File: src/rtl/divider_reconstructor.sv
// Shift-add inverse of the 32/16 restoring divider: p = q*b + r, with fit and r>=b flags.
// Latency BW+1 edges from accepted start to ready; start is ignored while busy, nothing is queued.
module divider_reconstructor #(
   parameter int QW = 32,
   parameter int BW = 16,
   parameter int CW = 5
) (
   input  logic             clk,
   input  logic             clear,
   input  logic             start,
   input  logic [QW-1:0]    q,
   input  logic [BW-1:0]    b,
   input  logic [BW-1:0]    r,
   output logic [QW+BW-1:0] p,
   output logic             fits,
   output logic             rem_err,
   output logic             busy,
   output logic             ready,
   output logic [CW-1:0]    counter
);

   localparam int PW = QW + BW;

   localparam logic [1:0] S_IDLE = 2'd0;
   localparam logic [1:0] S_RUN  = 2'd1;
   localparam logic [1:0] S_DONE = 2'd2;

   logic [1:0]    state;
   logic [PW-1:0] mq;
   logic [BW-1:0] mb;
   logic [PW-1:0] acc;
   logic [PW-1:0] acc_next;
   logic          last_iter;

   // The final iteration's partial add must land in p, so completion uses acc_next.
   always_comb begin
      acc_next  = mb[0] ? (acc + mq) : acc;
      last_iter = (counter == CW'(BW - 1));
   end

   always_ff @(posedge clk) begin
      if (clear) begin
         state   <= S_IDLE;
         mq      <= '0;
         mb      <= '0;
         acc     <= '0;
         p       <= '0;
         fits    <= 1'b1;
         rem_err <= 1'b0;
         busy    <= 1'b0;
         ready   <= 1'b0;
         counter <= '0;
      end else begin
         case (state)
            S_IDLE, S_DONE: begin
               if (start) begin
                  mq      <= {{BW{1'b0}}, q};
                  mb      <= b;
                  acc     <= {{QW{1'b0}}, r};
                  rem_err <= (r >= b);
                  counter <= '0;
                  busy    <= 1'b1;
                  ready   <= 1'b0;
                  state   <= S_RUN;
               end
            end
            S_RUN: begin
               acc     <= acc_next;
               mq      <= mq << 1;
               mb      <= mb >> 1;
               counter <= counter + CW'(1);
               if (last_iter) begin
                  p     <= acc_next;
                  fits  <= (acc_next[PW-1:QW] == '0);
                  busy  <= 1'b0;
                  ready <= 1'b1;
                  state <= S_DONE;
               end
            end
            default: state <= S_IDLE;
         endcase
      end
   end

endmodule

File: config.mk
export PLATFORM = asap7
export DESIGN_NAME = divider_reconstructor
export DESIGN_NICKNAME = d
export VERILOG_FILES = /design/src/rtl/divider_reconstructor.sv
export SDC_FILE = /design/constraint.sdc
export NUM_CORES = 1
export LEC_CHECK = 0
export BUFFER_PORTS_ARGS = -buffer_cell BUFx4_ASAP7_75t_R
export CORE_ASPECT_RATIO = 1.1
export CORE_UTILIZATION = 61
export CORNER = WC
export DETAILED_ROUTE_END_ITERATION = 7
export PLACE_DENSITY_LB_ADDON = 0.1
export SETUP_SLACK_MARGIN = 40.0
export SYNTH_ARGS = -nofsm -noshare
export SYNTH_HDL_FRONTEND = slang
export SYNTH_SLANG_ARGS = --single-unit
File: constraint.sdc
# times in ps, capacitances in fF
create_clock -name clk -period 860 [get_ports clk]
set_input_delay 129 -clock clk [delete_from_list [all_inputs] [get_ports clk]]
set_output_delay 129 -clock clk [all_outputs]
set_load 1 [all_outputs]
; Yosys cells after proc, flatten, opt, wreduce, memory -nomap -nowiden
; Cells that the tools add are included.
[word_totals]
reg_bits = 171
output_inout_bits = 57
wordCells = 45
[classes]
addsub = 2
order_cmp = 1
eq_ne = 5
muxes = 18
reduce_logical = 9
[op_table]
columns = cell, count
row1 = 48-bit one-hot mux with 2 select lines, 2
row2 = 48-bit two-way mux, 3
row3 = 48-bit adder, 1
row4 = 16-bit one-hot mux with 2 select lines, 1
row5 = 16-bit >= comparator, 1
row6 = 16-bit logical NOT, 1
row7 = 16-bit two-way mux, 1
row8 = 5-bit one-hot mux with 2 select lines, 1
row9 = 2-bit AND reduction, 4
row10 = "5-bit by 1-bit adder with 5-bit output, second input constant", 1
row11 = "5-bit by 4-bit equality test with 1-bit output, second input constant", 1
row12 = 5-bit two-way mux, 1
row13 = 1-bit two-way mux, 4
row14 = 2-bit two-way mux, 2
row15 = "2-bit != test, second input constant", 2
row16 = 1-bit one-hot mux with 2 select lines, 2
row17 = 2-bit one-hot mux with 2 select lines, 1
row18 = 3-bit AND reduction, 1
row19 = "2-bit by 1-bit equality test with 1-bit output, second input constant", 1
row20 = "2-bit equality test, second input constant", 1
row21 = 2-bit logical NOT, 1
row22 = 2-bit nonzero test, 1
row23 = 2-bit OR reduction, 1

; Depth between registers and ports, before layout
; Gate-level depths: netlist of run 1.
[logic_depth]
ltp_word = 4
depth_mapped = 14

; Worst setup path before layout of run 1
; No wires, ideal clock.
[synth_path]
path_kind = register to register
start = register acc[0]
end = register fits
setup_ps = 29.7
arrival_ps = 754.8
path_slack_ps = 75.4
stages_incl_launch_ff = 15
path_cell_list = DFFHQNx1 NOR2x1 FAx1 OA21x2 OAI22x1 AO22x1 AO22x1 AO33x2 BUFx2 AND2x2 OA31x2 OR5x1 OR5x1 OR5x1 NAND2x1
[synth_between]
elab_chain_cells = 3
[synth_lines]
columns = item, line_no
row1 = start: declaration, 31  ; logic [PW-1:0] acc;
row2 = start signal: assignment, 59  ; acc <= {{QW{1'b0}}, r};
row3 = start signal: assignment, 68  ; acc <= acc_next;
row4 = 48-bit adder, 37  ; acc_next = mb[0] ? (acc + mq) : acc;
row5 = 48-bit two-way mux, 37
row6 = 16-bit logical NOT, 74  ; fits <= (acc_next[PW-1:QW] == '0);
row7 = end signal: assignment, 74
row8 = end: declaration, 15  ; output logic fits,
; Every way passes these cells.
; A chain may end at the register's enable or synchronous reset.

; Worst setup path after layout of run 1
[layout_path]
start = register acc[4]
end = register fits
; The elaborated chain is that of the path after synthesis.

==> results_dict.tcl, run 1 <==
set metrics [dict create \
    status "finished, final reports clean" \
    clk_path_buf_depth 2 \
    rrSetupSlack_ps 53 \
    async_flop_share 0 \
    hp-class "input pin to flip-flop" \
    drive_gt1_frac 0.433 \
    pwr-share-clk 0.378 \
    r2r_cells 11 \
    port_buffers 123 \
    hold_path_end "state[1]" \
    drt_iter0_markers 410 \
    peakVddDrop_v 0.00114 \
    gp_congestion 0.646 \
    setup_viol 0 \
    dp.cells 1745 \
    switching_share 0.284 \
    cp-start-kind "flip-flop" \
    critPathKind "flip-flop to flip-flop" \
    hold_buffers 0 \
    drtAntennaViolNets 0 \
    crit_start "acc[4]" \
    clock.fmax_ghz 1.24 \
    grt_use_total 0.142 \
    cts_buffers 17 \
    synthesis.nets 1693 \
    netlist_instances 1625 \
    cp_max_fo 7 \
    multi_input_area_sq_um 125 \
    synth_flop_cell "DFFHQNx1" \
    final_common_cell "DFFHQNx1" \
    fin_crit_sh 0.938 \
    final_cell_mix "169 x DFFHQNx1, 165 x INVx1, 139 x AND2x2" \
    wl_m4_microns 478 \
    arrival_ps 914 \
    rsz0062_at_grt "no" \
    routed-via-count 14898 \
    seq_area_frac_synth 0.254 \
    route.m3.wl_mm 2.41 \
    clock_sinks 171 \
    hold_viol_final 0 \
    row_count 69 \
    combPwrFrac 0.180 \
    grt_pass1_wl_mm 7.13 \
    layout.nets 1702 \
    leakage_nw 2980 \
    cp_cell_sequence "XNOR2x2 > OR4x1 > OA211x2 > OA211x2 > OA21x2 > OA211x2 > AO221x1 > OR5x1 > OR5x1 > OR5x1 > NAND2x1" \
    powerDensity_nw_per_um2 2180 \
    yosysTopAreaCellShare 0.254 \
    reg2reg_from "acc[4]" \
    tightest_slew_ps 255 \
    htree_levels 4 \
    area_delta_synth_final_pct 6.47 \
    n_antenna_cell 0 \
    io_pins 124 \
    drv_cap 0 \
    fin_skew_ps 8.73 \
    coreArea_sq_um 318 \
    fillers 1731 \
    ys_types 43 \
    routed_wl_mm 4.69 \
    post-route-util 0.658 \
    clkTransAtPathRegs_ps 27 \
    clk_latency_ps 131 \
    grt_pass1_vias 13459 \
    cts_tree "built" \
    cp_slowest_cell "DFFHQNx1" \
    relSlewSlack 0.202 \
    dieWidth_microns 19.1 \
    final_cells 1785 \
    fin_crit_ps 807 \
    min_from "start" \
    detail_route.vias_per_cell 8.35 \
    switching_power_w 0.000129 \
    drc 0 \
    regToRegEndpoint "fits" \
    hpwl_mm 3.50 \
    firstDrtPassIters 5 \
    synth-seq-cells 171 \
    critPathMaxStageDelay_ps 119 \
    die_area_sq_um 398 \
    initial_core_util 0.618 \
    cp.required_ps 967 \
    wl_m2_mm 1.65 \
    grt_overflow_total 0 \
    yosys_warnings 1 \
    synth_largest_area_cell "DFFHQNx1" \
    die_h_microns 20.8 \
    wl_per_cell_microns 2.63 \
    regArea_sq_um 49.9 \
    synth_area_per_cell_sq_um 0.121 \
    cts_root_buffer "BUFx4" \
    hold_depth 3 \
    finalMaxSlewViolations 0 \
    fin_setup_tns_ps 0 \
    cts_setup_buffers 0 \
    ctsResizeCount 0 \
    synthTopCellsByArea "DFFHQNx1 25%, BUFx2 6.3%, AND2x2 6.2%, XNOR2x2 5.9%, OA21x2 4.5%" \
    cp-end-kind "flip-flop" \
    p_int_w 0.000324 \
    grt_max_degree 62 \
    p_seq_frac 0.442 \
    syn_area_sq_um 196 \
]
-- worst max path at each step --
| stage | end | cells past startpoint | slack, ps |
|---|---|---|---|
| 2_1_floorplan | fits | 14 | 75 |
| 3_3_place_gp | fits | 13 | 62 |
| 3_5_place_dp | fits | 13 | 51 |
| 4_1_cts | fits | 13 | 46 |
| 5_1_grt | fits | 11 | 42 |
| 6_report | fits | 11 | 53 |
-- cells in the mapped netlist (4+ instances only) --
cell type and instances:
XNOR2x2 72, AND4x1 40, AO211x2 10, OAI21x1 29, INVx1 168, AOI21x1 14
AOI211x1 14, OR4x1 16, NAND3x1 5, AND3x1 26, OA22x2 17, DFFHQNx1 171
AOI221x1 5, AO221x1 27, AND2x2 139, AO21x1 71, NOR2x1 100, OR5x1 5
OA211x2 55, OR2x2 30, AO32x1 72, OA31x2 4, MAJx2 30, OA21x2 87
OAI22x1 51, AO22x1 7, BUFx2 171, NAND2x1 85, BUFx6f 8, OR3x1 25
XOR2x2 53
-- metrics by stage --
step | hold WS [ps] | instance area (sq um) | total power, W | setup WS (ps)
3_3_place_gp | 76.1 | 202 | 0.000288 | 62.0
2_1_floorplan | 74.4 | 196 | 0.000276 | 75.4
3_5_place_dp | 76.9 | 202 | 0.000288 | 50.6
4_1_cts | 57.1 | 208 | 0.000455 | 45.9
6_report | 64.1 | 209 | 0.000456 | 53.2
5_1_grt | 54.2 | 209 | 0.000466 | 42.3
-- power groups by stage --
stage | sequential, W | combinational (W) | clock, W
after global routing | 0.000202 | 0.0000851 | 0.000179
final | 0.000202 | 0.0000820 | 0.000173
after CTS | 0.000202 | 0.0000806 | 0.000173
after floorplan | 0.000203 | 0.0000732 | 0
after global placement | 0.000208 | 0.0000799 | 0
after detailed placement | 0.000208 | 0.0000803 | 0
-- logic make-up after synthesis --
| family | share of synthesized area |
|---|---|
| flip-flops | 0.254 |
| AO/OA/AOI/OAI | 0.293 |
| AND/OR/NAND/NOR | 0.220 |
| adder cells (fa/ha/maj) | 0.0211 |
| XOR/XNOR | 0.103 |
| buffers and inverters | 0.109 |
-- worst max-delay path: cells and delay by family (launching register included) --
family	cells	cell delay, ps
flops	1	119
simple gates	5	306
compound gates	5	280
xor+xnor	1	75
-- metal layers --
layer  GRT usage  up-vias  share of wire
M3         0.303      975           0.51
M1             -     5623              -
M2         0.313     8165           0.35
M5        0.0374        4          0.032
M6             0        0        0.00021
M4        0.0320      131           0.10
M7             0        -              0
-- area by class of cell --
cell class	count	area share
tap	138	0.0192
inverter	168	0.0355
clock buffer	22	0.0217
clock inverter	10	0.00816
sequential	171	0.239
multi-input combinational	1103	0.599
timing repair buffer	173	0.0781
-- registers in the layout, summed over array words and instances (netlist names) --
register	count
ready	1
mq	48
mb	16
busy	1
p	48
counter	5
state	2
acc	48
fits	1
rem_err	1
Power figures use the tool's default switching activity.
==> inputs of run 2 (changes only) <==
--- a/config.mk
+++ b/config.mk
@@ -6,8 +6,10 @@
 export NUM_CORES = 1
 export LEC_CHECK = 0
 export BUFFER_PORTS_ARGS = -buffer_cell BUFx4_ASAP7_75t_R
+export CELL_PAD_IN_SITES_DETAIL_PLACEMENT = 1
+export CELL_PAD_IN_SITES_GLOBAL_PLACEMENT = 2
 export CORE_ASPECT_RATIO = 1.1
-export CORE_UTILIZATION = 61
+export CORE_UTILIZATION = 40
 export CORNER = WC
 export DETAILED_ROUTE_END_ITERATION = 7
 export PLACE_DENSITY_LB_ADDON = 0.1
==> results_dict.tcl, run 2 (same netlist as run 1, synthesis figures left out) <==
set metrics [dict create \
    reg2reg_from "acc[2]" \
    layout.nets 1711 \
    cts_root_buffer "BUFx8" \
    rsz0062_at_grt "no" \
    gp_congestion 0.593 \
    setup_viol 0 \
    peakVddDrop_v 0.00118 \
    clock.fmax_ghz 1.24 \
    powerDensity_nw_per_um2 2350 \
    wl_m2_mm 2.22 \
    relSlewSlack 0.229 \
    status "finished, final reports clean" \
    grt_use_total 0.115 \
    tightest_slew_ps 247 \
    io_pins 124 \
    dieWidth_microns 23.1 \
    total_power_w 0.000501 \
    hpwl_mm 4.18 \
    post-route-util 0.440 \
    hold_path_end "rem_err" \
    hold_viol_final 0 \
    cp_max_fo 7 \
    row_count 85 \
    wl_per_cell_microns 3.05 \
    drc 0 \
    die_area_sq_um 584 \
    n_antenna_cell 0 \
    hp-class "input pin to flip-flop" \
    final_common_cell "DFFHQNx1" \
    firstDrtPassIters 4 \
    drv_cap 0 \
    cp-start-kind "flip-flop" \
    cp-end-kind "flip-flop" \
    drt_iter0_markers 306 \
    r2r_cells 11 \
    leakage_nw 3040 \
    fin_skew_ps 13.3 \
    coreArea_sq_um 483 \
    htree_levels 4 \
    clkTransAtPathRegs_ps 21 \
    hold_depth 3 \
    area_delta_synth_final_pct 8.29 \
    fin_setup_tns_ps 0 \
    min_from "b[12]" \
    reg.largest.list "acc (48), mq (48), p (48)" \
    final_cell_mix "168 x DFFHQNx1, 165 x INVx1, 139 x AND2x2" \
    drtAntennaViolNets 0 \
    regToRegEndpoint "fits" \
    wl_m4_microns 350 \
    grt_pass1_wl_mm 8.23 \
    detail_route.vias_per_cell 8.30 \
    finalMaxSlewViolations 0 \
    final_cells 1825 \
    critPathKind "flip-flop to flip-flop" \
    grt_pass1_vias 14009 \
    routed-via-count 15156 \
    arrival_ps 901 \
    route.m3.wl_mm 2.86 \
    clock_sinks 171 \
    cts_tree "built" \
    grt_overflow_total 0 \
    rrSetupSlack_ps 55 \
    cp.required_ps 956 \
    hold_buffers 0 \
    drive_gt1_frac 0.436 \
    clk_path_buf_depth 2 \
    cts_buffers 17 \
    die_h_microns 25.2 \
    routed_wl_mm 5.56 \
    port_buffers 123 \
    grt_max_degree 69 \
    fin_crit_ps 805 \
    dp.cells 1785 \
    fin_crit_sh 0.935 \
    clk_latency_ps 126 \
    initial_core_util 0.406 \
]
==> run 2: timing repair <==
item | 4_1_cts | 5_1_grt
resized for setup | 0 | 1
endpoints found under the setup margin | 0 | 1
setup buffers | 0 | 9
==> run 2: cell type report <==
| class | count | area (sq um) |
|---|---|---|
| fillers | 3101 | 271 |
| multi-input cells | 1103 | 125 |
| flip-flops and latches | 171 | 49.9 |
| repair buffers | 182 | 17.2 |
| inverters | 168 | 7.42 |
| clock buffers | 20 | 5.93 |
| well taps | 170 | 4.96 |
| clock inverters | 11 | 2.01 |
==> run 2: critical path, stage by stage, from the launching register on <==
cell      delay [ps]
DFFHQNx1         111
OA211x2           62
OR3x1             66
OA211x2           65
OA211x2           67
OA21x2            48
OA211x2           49
AO221x1           55
OR5x1             79
OR5x1             76
OR5x1             78
NAND2x1           20
==> run 2: power by group <==
group | internal (W) | switching (W)
logic | 0.0000382 | 0.0000433
clock network | 0.000123 | 0.0000908
registers | 0.000194 | 0.00000798
==> run 2: routing by layer <==
layer / global-route usage / part of all wire / vias to the layer above
M4: 0.0312 / 0.063 / 120
M3: 0.244 / 0.51 / 705
M1: - / - / 5641
M5: 0.0259 / 0.025 / 0
M7: 0 / 0 / -
M6: 0 / 0 / 0
M2: 0.257 / 0.40 / 8690
==> run 2: worst max-delay path by stage <==
stage / from / end / slack (ps) / cells after the start
3_5_place_dp: acc[4] / fits / 49 / 11
4_1_cts: acc[4] / fits / 42 / 11
3_3_place_gp: acc[4] / fits / 64 / 11
5_1_grt: mq[0] / fits / 39 / 13
6_report: acc[2] / fits / 55 / 11
2_1_floorplan: acc[0] / fits / 75 / 14
==> run 2: stage by stage <==
stage               hold slack [ps]  worst slack [ps]  cell area (sq um)
detailed placement             76.8              48.5                204
global route                   68.4              38.8                213
finish                         74.3              55.5                213
CTS                            67.6              42.2                212
floorplan                      74.4              75.4                196
global placement               76.3              64.0                204
==> inputs of run 3 (changes only) <==
==> constraint.sdc (replaced) <==
# times in ps, capacitances in fF
create_clock -name clk -period 770 [get_ports clk]
set_input_delay 115.5 -clock clk [delete_from_list [all_inputs] [get_ports clk]]
set_output_delay 115.5 -clock clk [all_outputs]
set_load 1 [all_outputs]
==> results_dict.tcl, run 3 (same netlist as run 1, synthesis figures left out) <==
set metrics [dict create \
    port_buffers 123 \
    hold_depth 3 \
    drive_gt1_frac 0.458 \
    cp-end-kind "flip-flop" \
    initial_core_util 0.406 \
    endpoint "fits" \
    hp-class "input pin to flip-flop" \
    peakVddDrop_v 0.00139 \
    cp_slowest_cell "DFFHQNx1" \
    dieWidth_microns 23.1 \
    reg.largest.list "acc (48), mq (48), p (48)" \
    cts_buffers 17 \
    dp.cells 1850 \
    layout.nets 1773 \
    htree_levels 4 \
    tightest_slew_ps 248 \
    grt_use_total 0.117 \
    regToRegEndpoint "fits" \
    drt_iter0_markers 296 \
    cp.required_ps 864 \
    hold_viol_final 0 \
    critPathMaxStageDelay_ps 99 \
    gp_congestion 0.600 \
    status "finished, final reports clean" \
    relSlewSlack 0.225 \
    io_pins 124 \
    rrSetupSlack_ps 15 \
    detail_route.vias_per_cell 8.18 \
    cp-start-kind "flip-flop" \
    row_count 85 \
    fin_skew_ps 18.4 \
    cp_max_fo 5 \
    clkTransAtPathRegs_ps 22 \
    fin_crit_ps 755 \
    final_common_cell "DFFHQNx1" \
    fin_setup_tns_ps 0 \
    drv_cap 0 \
    grt_pass1_vias 14239 \
    critPathKind "flip-flop to flip-flop" \
    r2r_cells 11 \
    routed-via-count 15445 \
    total_power_w 0.000584 \
    clk_path_buf_depth 2 \
    final_cells 1888 \
    fin_crit_sh 0.981 \
    routed_wl_mm 5.69 \
    fillers 3172 \
    reg2reg_from "acc[4]" \
    drc 0 \
    finalMaxSlewViolations 0 \
    grt_overflow_total 0 \
    crit_start "acc[4]" \
    arrival_ps 850 \
    setup_viol 0 \
    firstDrtPassIters 6 \
    cp_cell_sequence "XNOR2x2 > OR4x1 > OA211x2 > OA211x2 > OA21x2 > OA211x2 > AO221x1 > OR5x1 > OR5x1 > OR5x1 > NAND2x1" \
    holdWs_ps 64.1 \
    rsz0062_at_grt "yes" \
    grt_pass1_wl_mm 8.36 \
    n_antenna_cell 0 \
    coreArea_sq_um 483 \
    powerDensity_nw_per_um2 2680 \
    cts_tree "built" \
    final_cell_mix "168 x DFFHQNx1, 165 x INVx1, 139 x AND2x2" \
    leakage_nw 3160 \
    drtAntennaViolNets 0 \
    die_area_sq_um 584 \
    area_delta_synth_final_pct 10.9 \
    cts_root_buffer "BUFx8" \
    clock_sinks 171 \
    wl_per_cell_microns 3.02 \
    die_h_microns 25.2 \
    grt_max_degree 70 \
    hpwl_mm 4.33 \
    clock.fmax_ghz 1.32 \
    clk_latency_ps 128 \
]
==> run 3: worst min-delay path by stage <==
| stage | slack, ps | end | startpoint |
|---|---|---|---|
| 2_1_floorplan | 74 | p[16] | p[16] |
| 3_3_place_gp | 76 | p[19] | p[19] |
| 3_5_place_dp | 77 | p[19] | p[19] |
| 4_1_cts | 57 | rem_err | b[12] |
| 5_1_grt | 56 | mq[8] | q[8] |
| 6_report | 64 | mq[8] | q[8] |
==> run 3: area by class of cell <==
cell class / instances / area, sq um / area share
clock buffer: 23 / 7.01 / 0.0322
sequential: 171 / 49.9 / 0.229
clock inverter: 9 / 1.60 / 0.00736
multi-input combinational: 1103 / 125 / 0.575
tap: 170 / 4.96 / 0.0228
inverter: 168 / 7.42 / 0.0341
timing repair buffer: 244 / 21.7 / 0.0997
==> run 3: where the power goes <==
part	total, W	switching, W	internal (W)
sequential	0.000224	0.00000724	0.000216
combinational	0.0000988	0.0000512	0.0000450
clock	0.000261	0.000100	0.000161
==> run 3: worst max-delay path: cells and delay by family, from the launching register on <==
family,cells,cell delay [ps]
compound gates,5,256
xor+xnor,1,69
flops,1,99
simple gates,5,296
==> run 3: what timing repair did <==
item	4_1_cts	5_1_grt
hold buffers	0	0
resized for setup	4	1
pin swaps	5	2
endpoints found under the setup margin	1	2
setup buffers	4	2
==> run 3: metal layers <==
metal,track usage,vias to the layer above,wire length [microns],part of all wire
M4,0.0255,119,334,0.059
M5,0.0264,0,129,0.023
M7,0,-,0,0
M3,0.256,691,3000,0.53
M2,0.256,8869,2230,0.39
M6,0,0,0,0
M1,-,5766,-,-
==> run 3: stage by stage <==
stage	util	area, sq um	setup slack (ps)
floorplan	-	196	17.6
global placement	0.432	209	22.7
detailed placement	0.432	209	14.1
CTS	0.450	218	20.7
global route	0.451	218	-0.281
finish	0.451	218	14.7
